### config.mk
export PLATFORM = ihp-sg13g2
export DESIGN_NAME = alu_op_sequencer
export DESIGN_NICKNAME = d
export VERILOG_FILES = /design/src/rtl/alu_pkg.sv /design/src/rtl/alu_op_decode.sv /design/src/rtl/alu_op_sequencer.sv
export SDC_FILE = /design/constraint.sdc
export NUM_CORES = 1
export LEC_CHECK = 0
export ABC_AREA = 1
export ABC_CLOCK_PERIOD_IN_PS = 1400
export BUFFER_PORTS_ARGS = -buffer_cell sg13g2_buf_2
export CAP_MARGIN = 20
export CORE_UTILIZATION = 53
export CTS_CLUSTER_SIZE = 5
export DETAILED_ROUTE_END_ITERATION = 10
export PLACE_DENSITY = 0.87
export SLEW_MARGIN = 10
export SYNTH_ARGS = -nofsm -noshare
export SYNTH_HDL_FRONTEND = slang
export SYNTH_SLANG_ARGS = --single-unit
export TNS_END_PERCENT = 10
### constraint.sdc
create_clock -name clk -period 1.4 [get_ports clk]
set_clock_uncertainty 0.1 [all_clocks]
set_input_delay 0.14 -clock clk [delete_from_list [all_inputs] [get_ports clk]]
set_output_delay 0.14 -clock clk [all_outputs]
set_load 0.02 [all_outputs]
### src/rtl/alu_pkg.sv
// Shared constants and types for the ALU operation sequencer: ALU/ARM opcodes,
// NZCV bit positions and the sequencer state encoding.
package alu_pkg;

    localparam logic [4:0] ALU_AND    = 5'b00000;
    localparam logic [4:0] ALU_EOR    = 5'b00001;
    localparam logic [4:0] ALU_SUB    = 5'b00010;
    localparam logic [4:0] ALU_RSB    = 5'b00011;
    localparam logic [4:0] ALU_ADD    = 5'b00100;
    localparam logic [4:0] ALU_ADC    = 5'b00101;
    localparam logic [4:0] ALU_SBC    = 5'b00110;
    localparam logic [4:0] ALU_RSC    = 5'b00111;
    localparam logic [4:0] ALU_TST    = 5'b01000;
    localparam logic [4:0] ALU_TEQ    = 5'b01001;
    localparam logic [4:0] ALU_CMP    = 5'b01010;
    localparam logic [4:0] ALU_CMN    = 5'b01011;
    localparam logic [4:0] ALU_ORR    = 5'b01100;
    localparam logic [4:0] ALU_MOV    = 5'b01101;
    localparam logic [4:0] ALU_BIC    = 5'b01110;
    localparam logic [4:0] ALU_MVN    = 5'b01111;
    localparam logic [4:0] ALU_BYPASS = 5'b10000;

    localparam logic [3:0] OP_AND = 4'b0000;
    localparam logic [3:0] OP_EOR = 4'b0001;
    localparam logic [3:0] OP_SUB = 4'b0010;
    localparam logic [3:0] OP_RSB = 4'b0011;
    localparam logic [3:0] OP_ADD = 4'b0100;
    localparam logic [3:0] OP_ADC = 4'b0101;
    localparam logic [3:0] OP_SBC = 4'b0110;
    localparam logic [3:0] OP_RSC = 4'b0111;
    localparam logic [3:0] OP_TST = 4'b1000;
    localparam logic [3:0] OP_TEQ = 4'b1001;
    localparam logic [3:0] OP_CMP = 4'b1010;
    localparam logic [3:0] OP_CMN = 4'b1011;
    localparam logic [3:0] OP_ORR = 4'b1100;
    localparam logic [3:0] OP_MOV = 4'b1101;
    localparam logic [3:0] OP_BIC = 4'b1110;
    localparam logic [3:0] OP_MVN = 4'b1111;

    localparam int unsigned FLAG_N = 3;
    localparam int unsigned FLAG_Z = 2;
    localparam int unsigned FLAG_C = 1;
    localparam int unsigned FLAG_V = 0;

    typedef enum logic [2:0] {
        StIdle,
        StRdA,
        StRdB,
        StExec,
        StWb
    } seq_state_e;

endpackage

### src/rtl/alu_op_decode.sv
// Combinational decode of an ARM data-processing opcode into the ALU opcode plus
// the test-op and no-first-operand qualifiers.
module alu_op_decode
    import alu_pkg::*;
(
    input  logic [3:0] opcode_i,
    output logic [4:0] alu_op_o,
    output logic       is_test_o,
    output logic       no_rn_o
);

    always_comb begin
        alu_op_o = {1'b0, opcode_i};
        // MOV is executed as a pass-through of operand B.
        if (opcode_i == OP_MOV) begin
            alu_op_o = ALU_BYPASS;
        end
    end

    assign is_test_o = (opcode_i[3:2] == 2'b10);
    assign no_rn_o   = (opcode_i == OP_MOV) || (opcode_i == OP_MVN);

endmodule

### src/rtl/alu_op_sequencer.sv
// Multi-cycle controller: reads operands from a single-port register file, runs one
// data-processing op through the shared ALU, writes back and owns the NZCV register.
module alu_op_sequencer
    import alu_pkg::*;
#(
    parameter int unsigned RF_AW = 4,
    parameter int unsigned DW    = 32
) (
    input  logic             clk,
    input  logic             rst_n,
    input  logic             cmd_valid,
    output logic             cmd_ready,
    input  logic [3:0]       cmd_opcode,
    input  logic             cmd_s,
    input  logic             cmd_imm,
    input  logic [RF_AW-1:0] cmd_rd,
    input  logic [RF_AW-1:0] cmd_rn,
    input  logic [RF_AW-1:0] cmd_rm,
    input  logic [DW-1:0]    cmd_imm32,
    output logic [RF_AW-1:0] rf_addr,
    input  logic [DW-1:0]    rf_rdata,
    output logic             rf_we,
    output logic [DW-1:0]    rf_wdata,
    output logic [DW-1:0]    alu_a,
    output logic [DW-1:0]    alu_b,
    output logic [4:0]       alu_op,
    output logic             alu_s,
    output logic             alu_out_en,
    input  logic [DW-1:0]    alu_result,
    output logic [3:0]       alu_flags_in,
    input  logic [3:0]       alu_flags,
    output logic [3:0]       flags,
    output logic             done
);

    logic [4:0] dec_op;
    logic       dec_is_test;
    logic       dec_no_rn;

    alu_op_decode u_decode (
        .opcode_i  (cmd_opcode),
        .alu_op_o  (dec_op),
        .is_test_o (dec_is_test),
        .no_rn_o   (dec_no_rn)
    );

    seq_state_e       state_q, state_d;
    logic [RF_AW-1:0] rd_q, rm_q;
    logic             imm_q, is_test_q;
    logic             eff_s_q, eff_s_d;
    logic [4:0]       op_q, op_d;
    logic [DW-1:0]    a_q, a_d, b_q, b_d;
    logic [DW-1:0]    res_q;
    logic [3:0]       hflags_q, flags_q;
    logic [RF_AW-1:0] rf_addr_q, rf_addr_d;
    logic             rf_we_q, done_q;
    logic [DW-1:0]    alu_a_q, alu_b_q;
    logic [4:0]       alu_op_q;
    logic             alu_s_q, alu_out_en_q;
    logic             accept, enter_exec;

    assign cmd_ready  = (state_q == StIdle);
    assign accept     = cmd_valid && cmd_ready;
    assign enter_exec = (state_d == StExec) && (state_q != StExec);

    always_comb begin
        state_d   = state_q;
        a_d       = a_q;
        b_d       = b_q;
        op_d      = op_q;
        eff_s_d   = eff_s_q;
        rf_addr_d = rf_addr_q;
        unique case (state_q)
            StIdle: begin
                if (accept) begin
                    a_d     = '0;
                    b_d     = cmd_imm32;
                    op_d    = dec_op;
                    // Test ops always commit flags, whatever S says.
                    eff_s_d = cmd_s | dec_is_test;
                    if (!dec_no_rn) begin
                        rf_addr_d = cmd_rn;
                        state_d   = StRdA;
                    end else if (!cmd_imm) begin
                        rf_addr_d = cmd_rm;
                        state_d   = StRdB;
                    end else begin
                        state_d   = StExec;
                    end
                end
            end
            StRdA: begin
                a_d = rf_rdata;
                if (imm_q) begin
                    state_d = StExec;
                end else begin
                    rf_addr_d = rm_q;
                    state_d   = StRdB;
                end
            end
            StRdB: begin
                b_d     = rf_rdata;
                state_d = StExec;
            end
            StExec: begin
                rf_addr_d = rd_q;
                state_d   = StWb;
            end
            StWb: begin
                state_d = StIdle;
            end
            default: begin
                state_d = StIdle;
            end
        endcase
    end

    always_ff @(posedge clk or negedge rst_n) begin
        if (!rst_n) begin
            state_q      <= StIdle;
            rd_q         <= '0;
            rm_q         <= '0;
            imm_q        <= 1'b0;
            is_test_q    <= 1'b0;
            eff_s_q      <= 1'b0;
            op_q         <= '0;
            a_q          <= '0;
            b_q          <= '0;
            res_q        <= '0;
            hflags_q     <= '0;
            flags_q      <= '0;
            rf_addr_q    <= '0;
            rf_we_q      <= 1'b0;
            done_q       <= 1'b0;
            alu_a_q      <= '0;
            alu_b_q      <= '0;
            alu_op_q     <= '0;
            alu_s_q      <= 1'b0;
            alu_out_en_q <= 1'b0;
        end else begin
            state_q   <= state_d;
            a_q       <= a_d;
            b_q       <= b_d;
            op_q      <= op_d;
            eff_s_q   <= eff_s_d;
            rf_addr_q <= rf_addr_d;
            if (accept) begin
                rd_q      <= cmd_rd;
                rm_q      <= cmd_rm;
                imm_q     <= cmd_imm;
                is_test_q <= dec_is_test;
            end
            if (enter_exec) begin
                alu_a_q  <= a_d;
                alu_b_q  <= b_d;
                alu_op_q <= op_d;
                alu_s_q  <= eff_s_d;
            end
            alu_out_en_q <= (state_d == StExec);
            if (state_q == StExec) begin
                res_q    <= alu_result;
                hflags_q <= alu_flags;
            end
            rf_we_q <= (state_d == StWb) && !is_test_q;
            done_q  <= (state_d == StWb);
            if ((state_q == StWb) && eff_s_q) begin
                flags_q <= hflags_q;
            end
        end
    end

    assign rf_addr      = rf_addr_q;
    assign rf_we        = rf_we_q;
    assign rf_wdata     = res_q;
    assign alu_a        = alu_a_q;
    assign alu_b        = alu_b_q;
    assign alu_op       = alu_op_q;
    assign alu_s        = alu_s_q;
    assign alu_out_en   = alu_out_en_q;
    assign alu_flags_in = flags_q;
    assign flags        = flags_q;
    assign done         = done_q;

endmodule
### ihp-sg13g2_excerpts/config.mk
# From ihp-sg13g2/config.mk (excerpt)
# A value set with ?= is a default, which the design's own settings replace.
export DONT_USE_CELLS += \
sg13g2_lgcp_1 \
sg13g2_sighold \
sg13g2_slgcp_1 \
sg13g2_dfrbp_2
export CORE_MARGIN ?= 17.5
export PLACE_DENSITY ?= 0.65
export MIN_ROUTING_LAYER    ?= Metal2
export MAX_ROUTING_LAYER    ?= Metal5
### ihp-sg13g2_excerpts/tech.lef
# From ihp-sg13g2/lef/sg13g2_tech.lef (excerpt)
LAYER Metal1
  TYPE ROUTING ;
  DIRECTION HORIZONTAL ;
  PITCH 0.42 ;
  WIDTH 0.16 ;
END Metal1
LAYER Metal2
  TYPE ROUTING ;
  DIRECTION VERTICAL ;
  PITCH 0.48 ;
  WIDTH 0.20 ;
END Metal2
LAYER Metal3
  TYPE ROUTING ;
  DIRECTION HORIZONTAL ;
  PITCH 0.42 ;
  WIDTH 0.20 ;
END Metal3
LAYER Metal4
  TYPE ROUTING ;
  DIRECTION VERTICAL ;
  PITCH 0.48 ;
  WIDTH 0.20 ;
END Metal4
LAYER Metal5
  TYPE ROUTING ;
  DIRECTION HORIZONTAL ;
  PITCH 0.42 ;
  WIDTH 0.20 ;
END Metal5
# From ihp-sg13g2/lef/sg13g2_stdcell.lef (excerpt)
SITE CoreSite
  CLASS CORE ;
  SIZE 0.48 BY 3.78 ;
END CoreSite
### ihp-sg13g2_excerpts/setRC.tcl
# From ihp-sg13g2/setRC.tcl (excerpt)
# Resistance in kohm and capacitance in pF, per um of wire. Final timing uses extracted values instead.
set_layer_rc -layer Metal2 -resistance 2.53519E-03 -capacitance 1.69121E-04
set_layer_rc -layer Metal3 -resistance 1.54329E-03 -capacitance 1.82832E-04
set_layer_rc -layer Metal4 -resistance 6.31424E-04 -capacitance 1.66454E-04
set_layer_rc -layer Metal5 -resistance 6.84051E-04 -capacitance 8.57431E-05
set_wire_rc -signal -resistance 2.07259E-03 -capacitance 1.73072E-04
set_wire_rc -clock -resistance 2.48603E-03 -capacitance 1.44812E-04
### ihp-sg13g2_excerpts/cells.lib
/* Excerpt of the cell library that the flow read, with its values unchanged. It holds, for a
   selection of cell families, the type with the most instances after synthesis. It also covers part
   of the worst setup path after synthesis. Delay tables are given for some arcs of that path, cut
   to the rows and columns near its slews and loads. Everything else is left out. */
/* ihp-sg13g2/lib/sg13g2_stdcell_typ_1p20V_25C.lib */
library (sg13g2_stdcell_typ_1p20V_25C) {
  delay_model : table_lookup;
  capacitive_load_unit (1,pf);
  leakage_power_unit : "1pW";
  time_unit : "1ns";
  voltage_unit : "1V";
  nom_temperature : 25;
  nom_voltage : 1.2;
  operating_conditions (sg13g2_stdcell_typ_1p20V_25C) {
    process : 1;
    temperature : 25;
    voltage : 1.2;
  }
  lu_table_template (TIMING_DELAY_7x7ds1) {
    variable_1 : input_net_transition;
    variable_2 : total_output_net_capacitance;
  }
  cell (sg13g2_buf_4) {
    area : 14.5152;
    pin (X) {
      direction : "output";
      function : "A";
      timing () {
        related_pin : "A";
        timing_sense : positive_unate;
        timing_type : combinational;
        cell_fall (TIMING_DELAY_7x7ds1) {
          index_1 ("0.0186, 0.0966, 0.174");
          index_2 ("0.001, 0.0936");
          values ( \
            "0.0624446, 0.126646", \
            "0.0998451, 0.165055", \
            "0.124525, 0.191821" \
          );
        }
      }
    }
    pin (A) {
      direction : "input";
      capacitance : 0.00370215;
      rise_capacitance : 0.0038592;
      fall_capacitance : 0.00354511;
    }
  }
  cell (sg13g2_dfrbpq_1) {
    area : 48.9888;
    cell_leakage_power : 510.516;
    pin (Q) {
      direction : "output";
      function : "IQ";
      timing () {
        related_pin : "CLK";
        timing_sense : non_unate;
        timing_type : rising_edge;
        cell_fall (TIMING_DELAY_7x7ds1) {
          index_1 ("0.0186, 0.0966");
          index_2 ("0.0234, 0.039");
          values ( \
            "0.209118, 0.243731", \
            "0.246853, 0.281603" \
          );
        }
      }
    }
    pin (CLK) {
      direction : "input";
      capacitance : 0.00276968;
      rise_capacitance : 0.00296935;
      fall_capacitance : 0.00253673;
    }
    pin (D) {
      direction : "input";
      capacitance : 0.00141962;
      rise_capacitance : 0.00140953;
      fall_capacitance : 0.00142972;
    }
    pin (RESET_B) {
      direction : "input";
      capacitance : 0.00508666;
      rise_capacitance : 0.00509659;
      fall_capacitance : 0.00507838;
    }
    ff (IQ,IQN) {
      clear : "RESET_B'";
      clocked_on : "CLK";
      next_state : "D";
    }
  }
  cell (sg13g2_nand2_1) {
    area : 7.2576;
    cell_leakage_power : 81.2456;
    pin (Y) {
      direction : "output";
      function : "!(A*B)";
      timing () {
        related_pin : "B";
        timing_sense : negative_unate;
        timing_type : combinational;
        cell_rise (TIMING_DELAY_7x7ds1) {
          index_1 ("0.0186, 0.0966");
          index_2 ("0.001, 0.0234");
          values ( \
            "0.0264791, 0.090237", \
            "0.0522366, 0.133473" \
          );
        }
      }
    }
    pin (A) {
      direction : "input";
      capacitance : 0.00288593;
      rise_capacitance : 0.00292764;
      fall_capacitance : 0.00284422;
    }
    pin (B) {
      direction : "input";
      capacitance : 0.00297812;
      rise_capacitance : 0.00309603;
      fall_capacitance : 0.0028602;
    }
  }
  cell (sg13g2_nor2_2) {
    area : 10.8864;
    pin (Y) {
      direction : "output";
      function : "!(A+B)";
      timing () {
        related_pin : "A";
        timing_sense : negative_unate;
        timing_type : combinational;
        cell_rise (TIMING_DELAY_7x7ds1) {
          index_1 ("0.0186, 0.0966");
          index_2 ("0.001, 0.0234");
          values ( \
            "0.0393946, 0.106203", \
            "0.0627281, 0.136898" \
          );
        }
      }
      timing () {
        related_pin : "B";
        timing_sense : negative_unate;
        timing_type : combinational;
        cell_rise (TIMING_DELAY_7x7ds1) {
          index_1 ("0.0966, 0.174");
          index_2 ("0.0234, 0.039, 0.0648");
          values ( \
            "0.133242, 0.179925, 0.255235", \
            "0.161613, 0.212425, 0.289809" \
          );
        }
      }
    }
    pin (A) {
      direction : "input";
      capacitance : 0.00580332;
      rise_capacitance : 0.0057576;
      fall_capacitance : 0.00584904;
    }
    pin (B) {
      direction : "input";
      capacitance : 0.00560432;
      rise_capacitance : 0.00575112;
      fall_capacitance : 0.00545751;
    }
  }
  cell (sg13g2_nor2b_1) {
    area : 9.072;
    cell_leakage_power : 130.258;
    pin (Y) {
      direction : "output";
      function : "!(A+!B_N)";
    }
    pin (A) {
      direction : "input";
      capacitance : 0.00292348;
      rise_capacitance : 0.00299738;
      fall_capacitance : 0.00284958;
    }
    pin (B_N) {
      direction : "input";
      capacitance : 0.00226593;
      rise_capacitance : 0.00229613;
      fall_capacitance : 0.00223574;
    }
  }
}
======== Word-level counts from Yosys, hierarchy flattened ========
Index checks and enable logic that the tools add are counted.
cells by class
  equal/unequal tests ..................... 13
  multiplexer cells ....................... 19
  bitwise gates (word level) .............. 1
  reduce and logical (&&, ||, !) cells .... 9
operator list
  cell                  count
  $pmux W32 S2          2
  $mux W32              2
  $mux W4               4
  $mux W5               3
  $pmux W3 S4           1
  $pmux W4 S3           1
  $eq A3 B2 Y1 const B  3
  $eq A4 B4 Y1 const B  2
  $eq A3 B3 Y1 const B  2
  $logic_and A1 B1 Y1   4
  $mux W1               4
  $reduce_and A4 Y1     1
  $eq A3 B1 Y1 const B  1
  $logic_not A3 Y1      1
  $mux W3               1
  $ne A3 B2 Y1 const B  1
  $ne A3 B3 Y1 const B  1
  $reduce_bool A3 Y1    1
  $eq A2 B2 Y1 const B  1
  $mux W2               1
  $ne A2 B1 Y1 const B  1
  $ne A2 B2 Y1 const B  1
  $logic_not A1 Y1      1
  $logic_or A1 B1 Y1    1
  $or A1 B1 Y1          1
word-level totals
  register bits after elaboration ......... 200
  bits of input ports ..................... 121
  output and inout port bits .............. 118
  word-level logic and storage cells ...... 62

======== Logic depth before layout (Yosys ltp) ========
  depth in word-level cells ............... 7
  depth in mapped cells ................... 12
  mapped depth without buffers ............ 8

======== Cells and area by module ========
Synthesis repeated with hierarchy kept, for this count alone.
unflattened totals
  cells, all modules ...................... 896
  area, all modules ....................... 15,779.8 sq um
modules (own cells, without submodules)
  module            instances  cells each  area an instance (sq um)  sequential area each (sq um)
  alu_op_sequencer  1          887         15,694.6                  9,748.8
  alu_op_decode     1          9           85.3                      0.0

======== Least setup slack after synthesis ========
Ideal clock, no wire load.
  path type ............................... reg-to-reg
  from .................................... register, netlist name done
  to ...................................... register alu_op_q[4] (netlist: alu_op[4])
  arrival time ............................ 1.000 ns
  data required time ...................... 1.183 ns
  setup slack ............................. 0.184 ns
  stages on the path, launching flop included .. 11
  path buffers ............................ 3
  period minus slack after synthesis ...... 1.216 ns
  path through ............................ dfrbpq_1 > nor2_2 > nand3_1 > buf_4 > nor2_1 > nor2_1 > nor2_2 > buf_8 > buf_8 > nand2_1 > nand2_1
RTL lines
  item                    line                     RTL
  end signal: assignment  alu_op_sequencer.sv:156  alu_op_q <= op_d;
  end: declaration        alu_op_sequencer.sv:58   logic [4:0] alu_op_q;

======== Use of the excerpt's cells after synthesis ========
cells by type
  cell type                      count  area (sq um)
  nand2_1                        425    3,084.5
  dfrbpq_1                       199    9,748.8
  nor2b_1                        68     616.9
  buf_4                          9      130.6
  nor2_2                         4      43.5
  types not in the excerpt (15)  184    2,033.9
  total                          889    15,658.3

======== Slew, load and delay along the worst setup path after synthesis ========
Ideal clock, no wire load.
launch
  path type ............................... reg-to-reg
  clock arrival at the launching flip-flop .. 0.0000 ns
arc by arc
  cell type  timing arc  transitions   input slew (ns)  load (pF)  cell delay (ns)  output arrival (ns)
  dfrbpq_1   CLK -> Q    rise -> fall  0.0000           0.0370     0.2302           0.2302
  nor2_2     B -> Y      fall -> rise  0.1190           0.0263     0.1504           0.3805
  nand3_1    A -> Y      rise -> fall  0.1358           0.0036     0.0955           0.4760
  buf_4      A -> X      fall -> fall  0.0738           0.0255     0.1061           0.5821
  nor2_1     B -> Y      fall -> rise  0.0358           0.0030     0.0525           0.6346
  nor2_1     B -> Y      rise -> fall  0.0480           0.0058     0.0432           0.6778
  nor2_2     A -> Y      fall -> rise  0.0344           0.0087     0.0676           0.7454
  buf_8      A -> X      rise -> rise  0.0560           0.0639     0.0988           0.8442
  buf_8      A -> X      rise -> rise  0.0461           0.0293     0.0803           0.9246
  nand2_1    A -> Y      rise -> fall  0.0292           0.0029     0.0413           0.9658
  nand2_1    B -> Y      fall -> rise  0.0369           0.0014     0.0338           0.9996
at the end point
  arrival time ............................ 0.9996 ns
  data required time ...................... 1.1834 ns
  setup slack ............................. 0.1838 ns

==> impl_results.md <==
- Final WL: 39.9 mm
- Critical path depth: 11
- Net Sw Frac: 0.279
- Ant diodes: 0
- Full die area: 42,800 um2
- RSZ-0062 raised after global routing: true
- Final min period: 1.34 ns
- Slowest-stage cell, CP: dfrbpq_2
- DR iter-0 viols: 510
- Biggest area consumer among synthesized cells: dfrbpq_1
- Slew HR: 0.903
- Total track usage: 0.123
- Syn Std Cell Area: 15,700 um2
- CP endpoint kind: register
- Number of top-level pins: 239
- Final hold violations: 0
- CTS tree: built
- Antenna-violating nets left: 0
- First-pass GRT wire length: 59.4 mm
- Worst EP arrival: 1.49 ns
- Hold Crit Class: in2reg
- Clock buffer count from CTS: 49
- Gpl congestion: 0.552
- Max-cap violations: 0
- Period utilisation layout: 0.960
- R2r startpoint: done
- DRC: 0
- Via count: 7,958
- Startpoint Class: register
- Metal3 usage: 0.180
- Chip width: 207 um
- Crit path kind: reg2reg
- Failing checks: max-fanout violations
- Worst skew pair latency: 0.37 ns
- Net count after synthesis: 1,010
- Drt wl/cell: 28.9 um
- Synth unique cells: 20
- Core area: 29,100 um2
- Min-Delay Startpoint: cmd_rn[1]
- Crit Path Max Fanout: 7
- Clk root buf: buf_8
- GR Layer Usage Metal4: 0.0148
- Initial antenna violation count: 0
- Port Buffers: 238
- Die Y-Extent: 207 um
- Synth-to-Final Area Change: 40.5%
- Leak pwr: 0.670 uW
- H-tree depth: 5
- Clock share of power: 0.208
- DRT Pass-1 Iters: 4
- Longest Clk Path Bufs: 3
- Vias in the first global route: 8,150
- P_sw: 6890 uW
- Fmax: 744 MHz
- Gr busiest metal: Metal2
- Fin worst setup slack: 0.0562 ns
- Nets@finish: 1,500
- Worst-Margin Slew: 0.243 ns
- Synthesis warning total: 1
- Fillers: 1,113
- Top cells by area, synth: dfrbpq_1 62%, nand2_1 20%, mux2_1 4.2%
- CTS Sinks: 199
- Reg2reg path depth: 11
- Initial core utilization: 0.537
- Final setup fails: 0
- Syn Area/Cell: 17.6 um2
- # Taps: 0
- Reg2Reg Setup Slack: 0.06 ns
- Hold depth: 6
- R2r endpoint: alu_a[17]
- Share of the synthesized area in the top cell type: 0.623
- Metal2 usage: 0.311
- Slew Limit Fails: 0
- Site Rows: 45
- Total gr overflow: 0
- Combinational Power Share: 0.310
- Clk pin slew, worst setup/hold paths: 0.03 ns
- Critical Path Max Stage Delay: 0.19 ns
- Sequential Power Share: 0.482
- CP Cell Sequence: nor2_2 > buf_2 > nand2_2 > nor2_2 > nand2_1 > nand2b_1 > nand2_2 > buf_4 > buf_2 > nand2_1 > nand2_1
- Via-per-instance ratio: 5.75
- Worst EP required: 1.55 ns
- Worst Hold Margin: 0.0162 ns
- Most frequent CP cell: nand2_1
- Cell family with most CP delay: simple AND/OR/NAND/NOR gates
- Maximum vdd drop: 27,200 uV
- #FFs+latches synth: 199
- P per Cell Area: 1120 nW/um2
- Int Power: 17,900 uW
- HPWL Detailed: 26.0 mm
- Status: complete, but fails checks
- Ratio of cells with drive above 1 in the final layout: 0.259
- Post-synthesis sequential area ratio: 0.623
- Fin Setup TNS: 0 ns
- Largest net degree at the start of global routing: 17
- Synthesized instance count: 889
- WHS Endpoint: rf_addr[1]
- Place WS: -0.0573 ns
- CP bufs+invs: 3
- Max-fanout violation count: 1
## area by class of cell
class                      instances  area [um2]  share of cell area
clock inverter                     7        38.1             0.00173
multi-input combinational        620        5200               0.236
inverter                          19         107             0.00486
clock buffer                      49        1500              0.0683
timing repair buffer             490        5410               0.246
sequential                       199        9750               0.443
## cell families (layout without fill, tap and decap cells)
logic type	after synthesis	after routing	share of synthesized area
compound gates	24	24	0.0139
buf+inv	70	565	0.0458
simple gates	560	560	0.276
flops	199	199	0.623
mux	36	36	0.0417
## worst min-delay path, cell delays in order
cell and delay, ns:
buf_2 0.06, nand2b_1 0.08, nand3_1 0.05, nand2_1 0.05, nand2_1 0.04, nand2_1 0.04
## metrics by stage
stage	utilization	std cells	cell area [um2]	total power [uW]
2_1_floorplan	-	889	15700	16200
3_3_place_gp	0.629	1200	18300	18600
4_1_cts	0.748	1375	21800	24300
6_report	0.755	1384	22000	24700
3_5_place_dp	0.629	1200	18300	18900
5_1_grt	0.755	1384	22000	25800
## placed cells by master, fill, tap and decap left out, types with 6 or more instances in the layout
cell           Yosys  routed
nand2b_1           6       6
nand2_1          425     424
a21oi_1            8       8
mux2_1            36      36
dfrbpq_1         199     198
dlygate4sd3_1      0     117
inv_1             17      24
buf_4              9      12
buf_1             18      78
nor2b_1           68      67
buf_16             0      16
nand3_1           44      44
nor2_1             6       6
o21ai_1           16      16
buf_8              9      46
buf_2             15     270
## power by group through the flow
stage	combinational [uW]	clock (uW)	sequential [uW]
finish	7670	5150	11900
global route	8340	5440	12100
CTS	7250	5140	11900
detailed placement	6970	0	11900
global placement	6760	0	11900
floorplan	3710	0	12500
## Yosys cell counts (all sizes together)
cell,count
nand2b,6
dfrbpq,199
buf,51
o21ai,16
mux2,36
nor2b,68
nand4,1
nor3,2
nor2,10
inv,19
a21oi,8
nand2,429
nand3,44
## metal layers
metal   up-vias  wire length (um)  share of wire
Metal2     3751             21100           0.53
Metal4        0              2200          0.055
Metal3      289             16600           0.42
Metal5        -                 0              0
Metal1     3918                 -              -
## worst max path at each step
stage | start | to | slack (ns)
global route | done | alu_a[17] | -0.009
floorplan | done | alu_op[4] | 0.18
finish | done | alu_a[17] | 0.06
global placement | state_q[1] | alu_b[20] | -0.005
detailed placement | state_q[1] | alu_a[20] | -0.06
CTS | state_q[1] | alu_b[15] | 0.007
## what timing repair did
| item | CTS | global route |
|---|---|---|
| endpoints found under the setup margin | 29 | 74 |
| gates resized for setup | 2 | 29 |
| endpoints found under the hold margin | 155 | 0 |
| hold buffers | 117 | 0 |
| setup buffers | 2 | 9 |
| pin swaps | 1 | 5 |
| gates cloned | 0 | 0 |
## state kept, by name, summed over array words and instances, names as in the netlist, 2 cells and up
register	flops
a_q	32
alu_a	32
alu_b	32
alu_flags_in	4
alu_op	5
b_q	32
hflags_q	4
op_q	5
rd_q	4
rf_addr	4
rf_wdata	32
rm_q	4
state_q	2
Note: power is estimated with default switching activity, not from simulation.
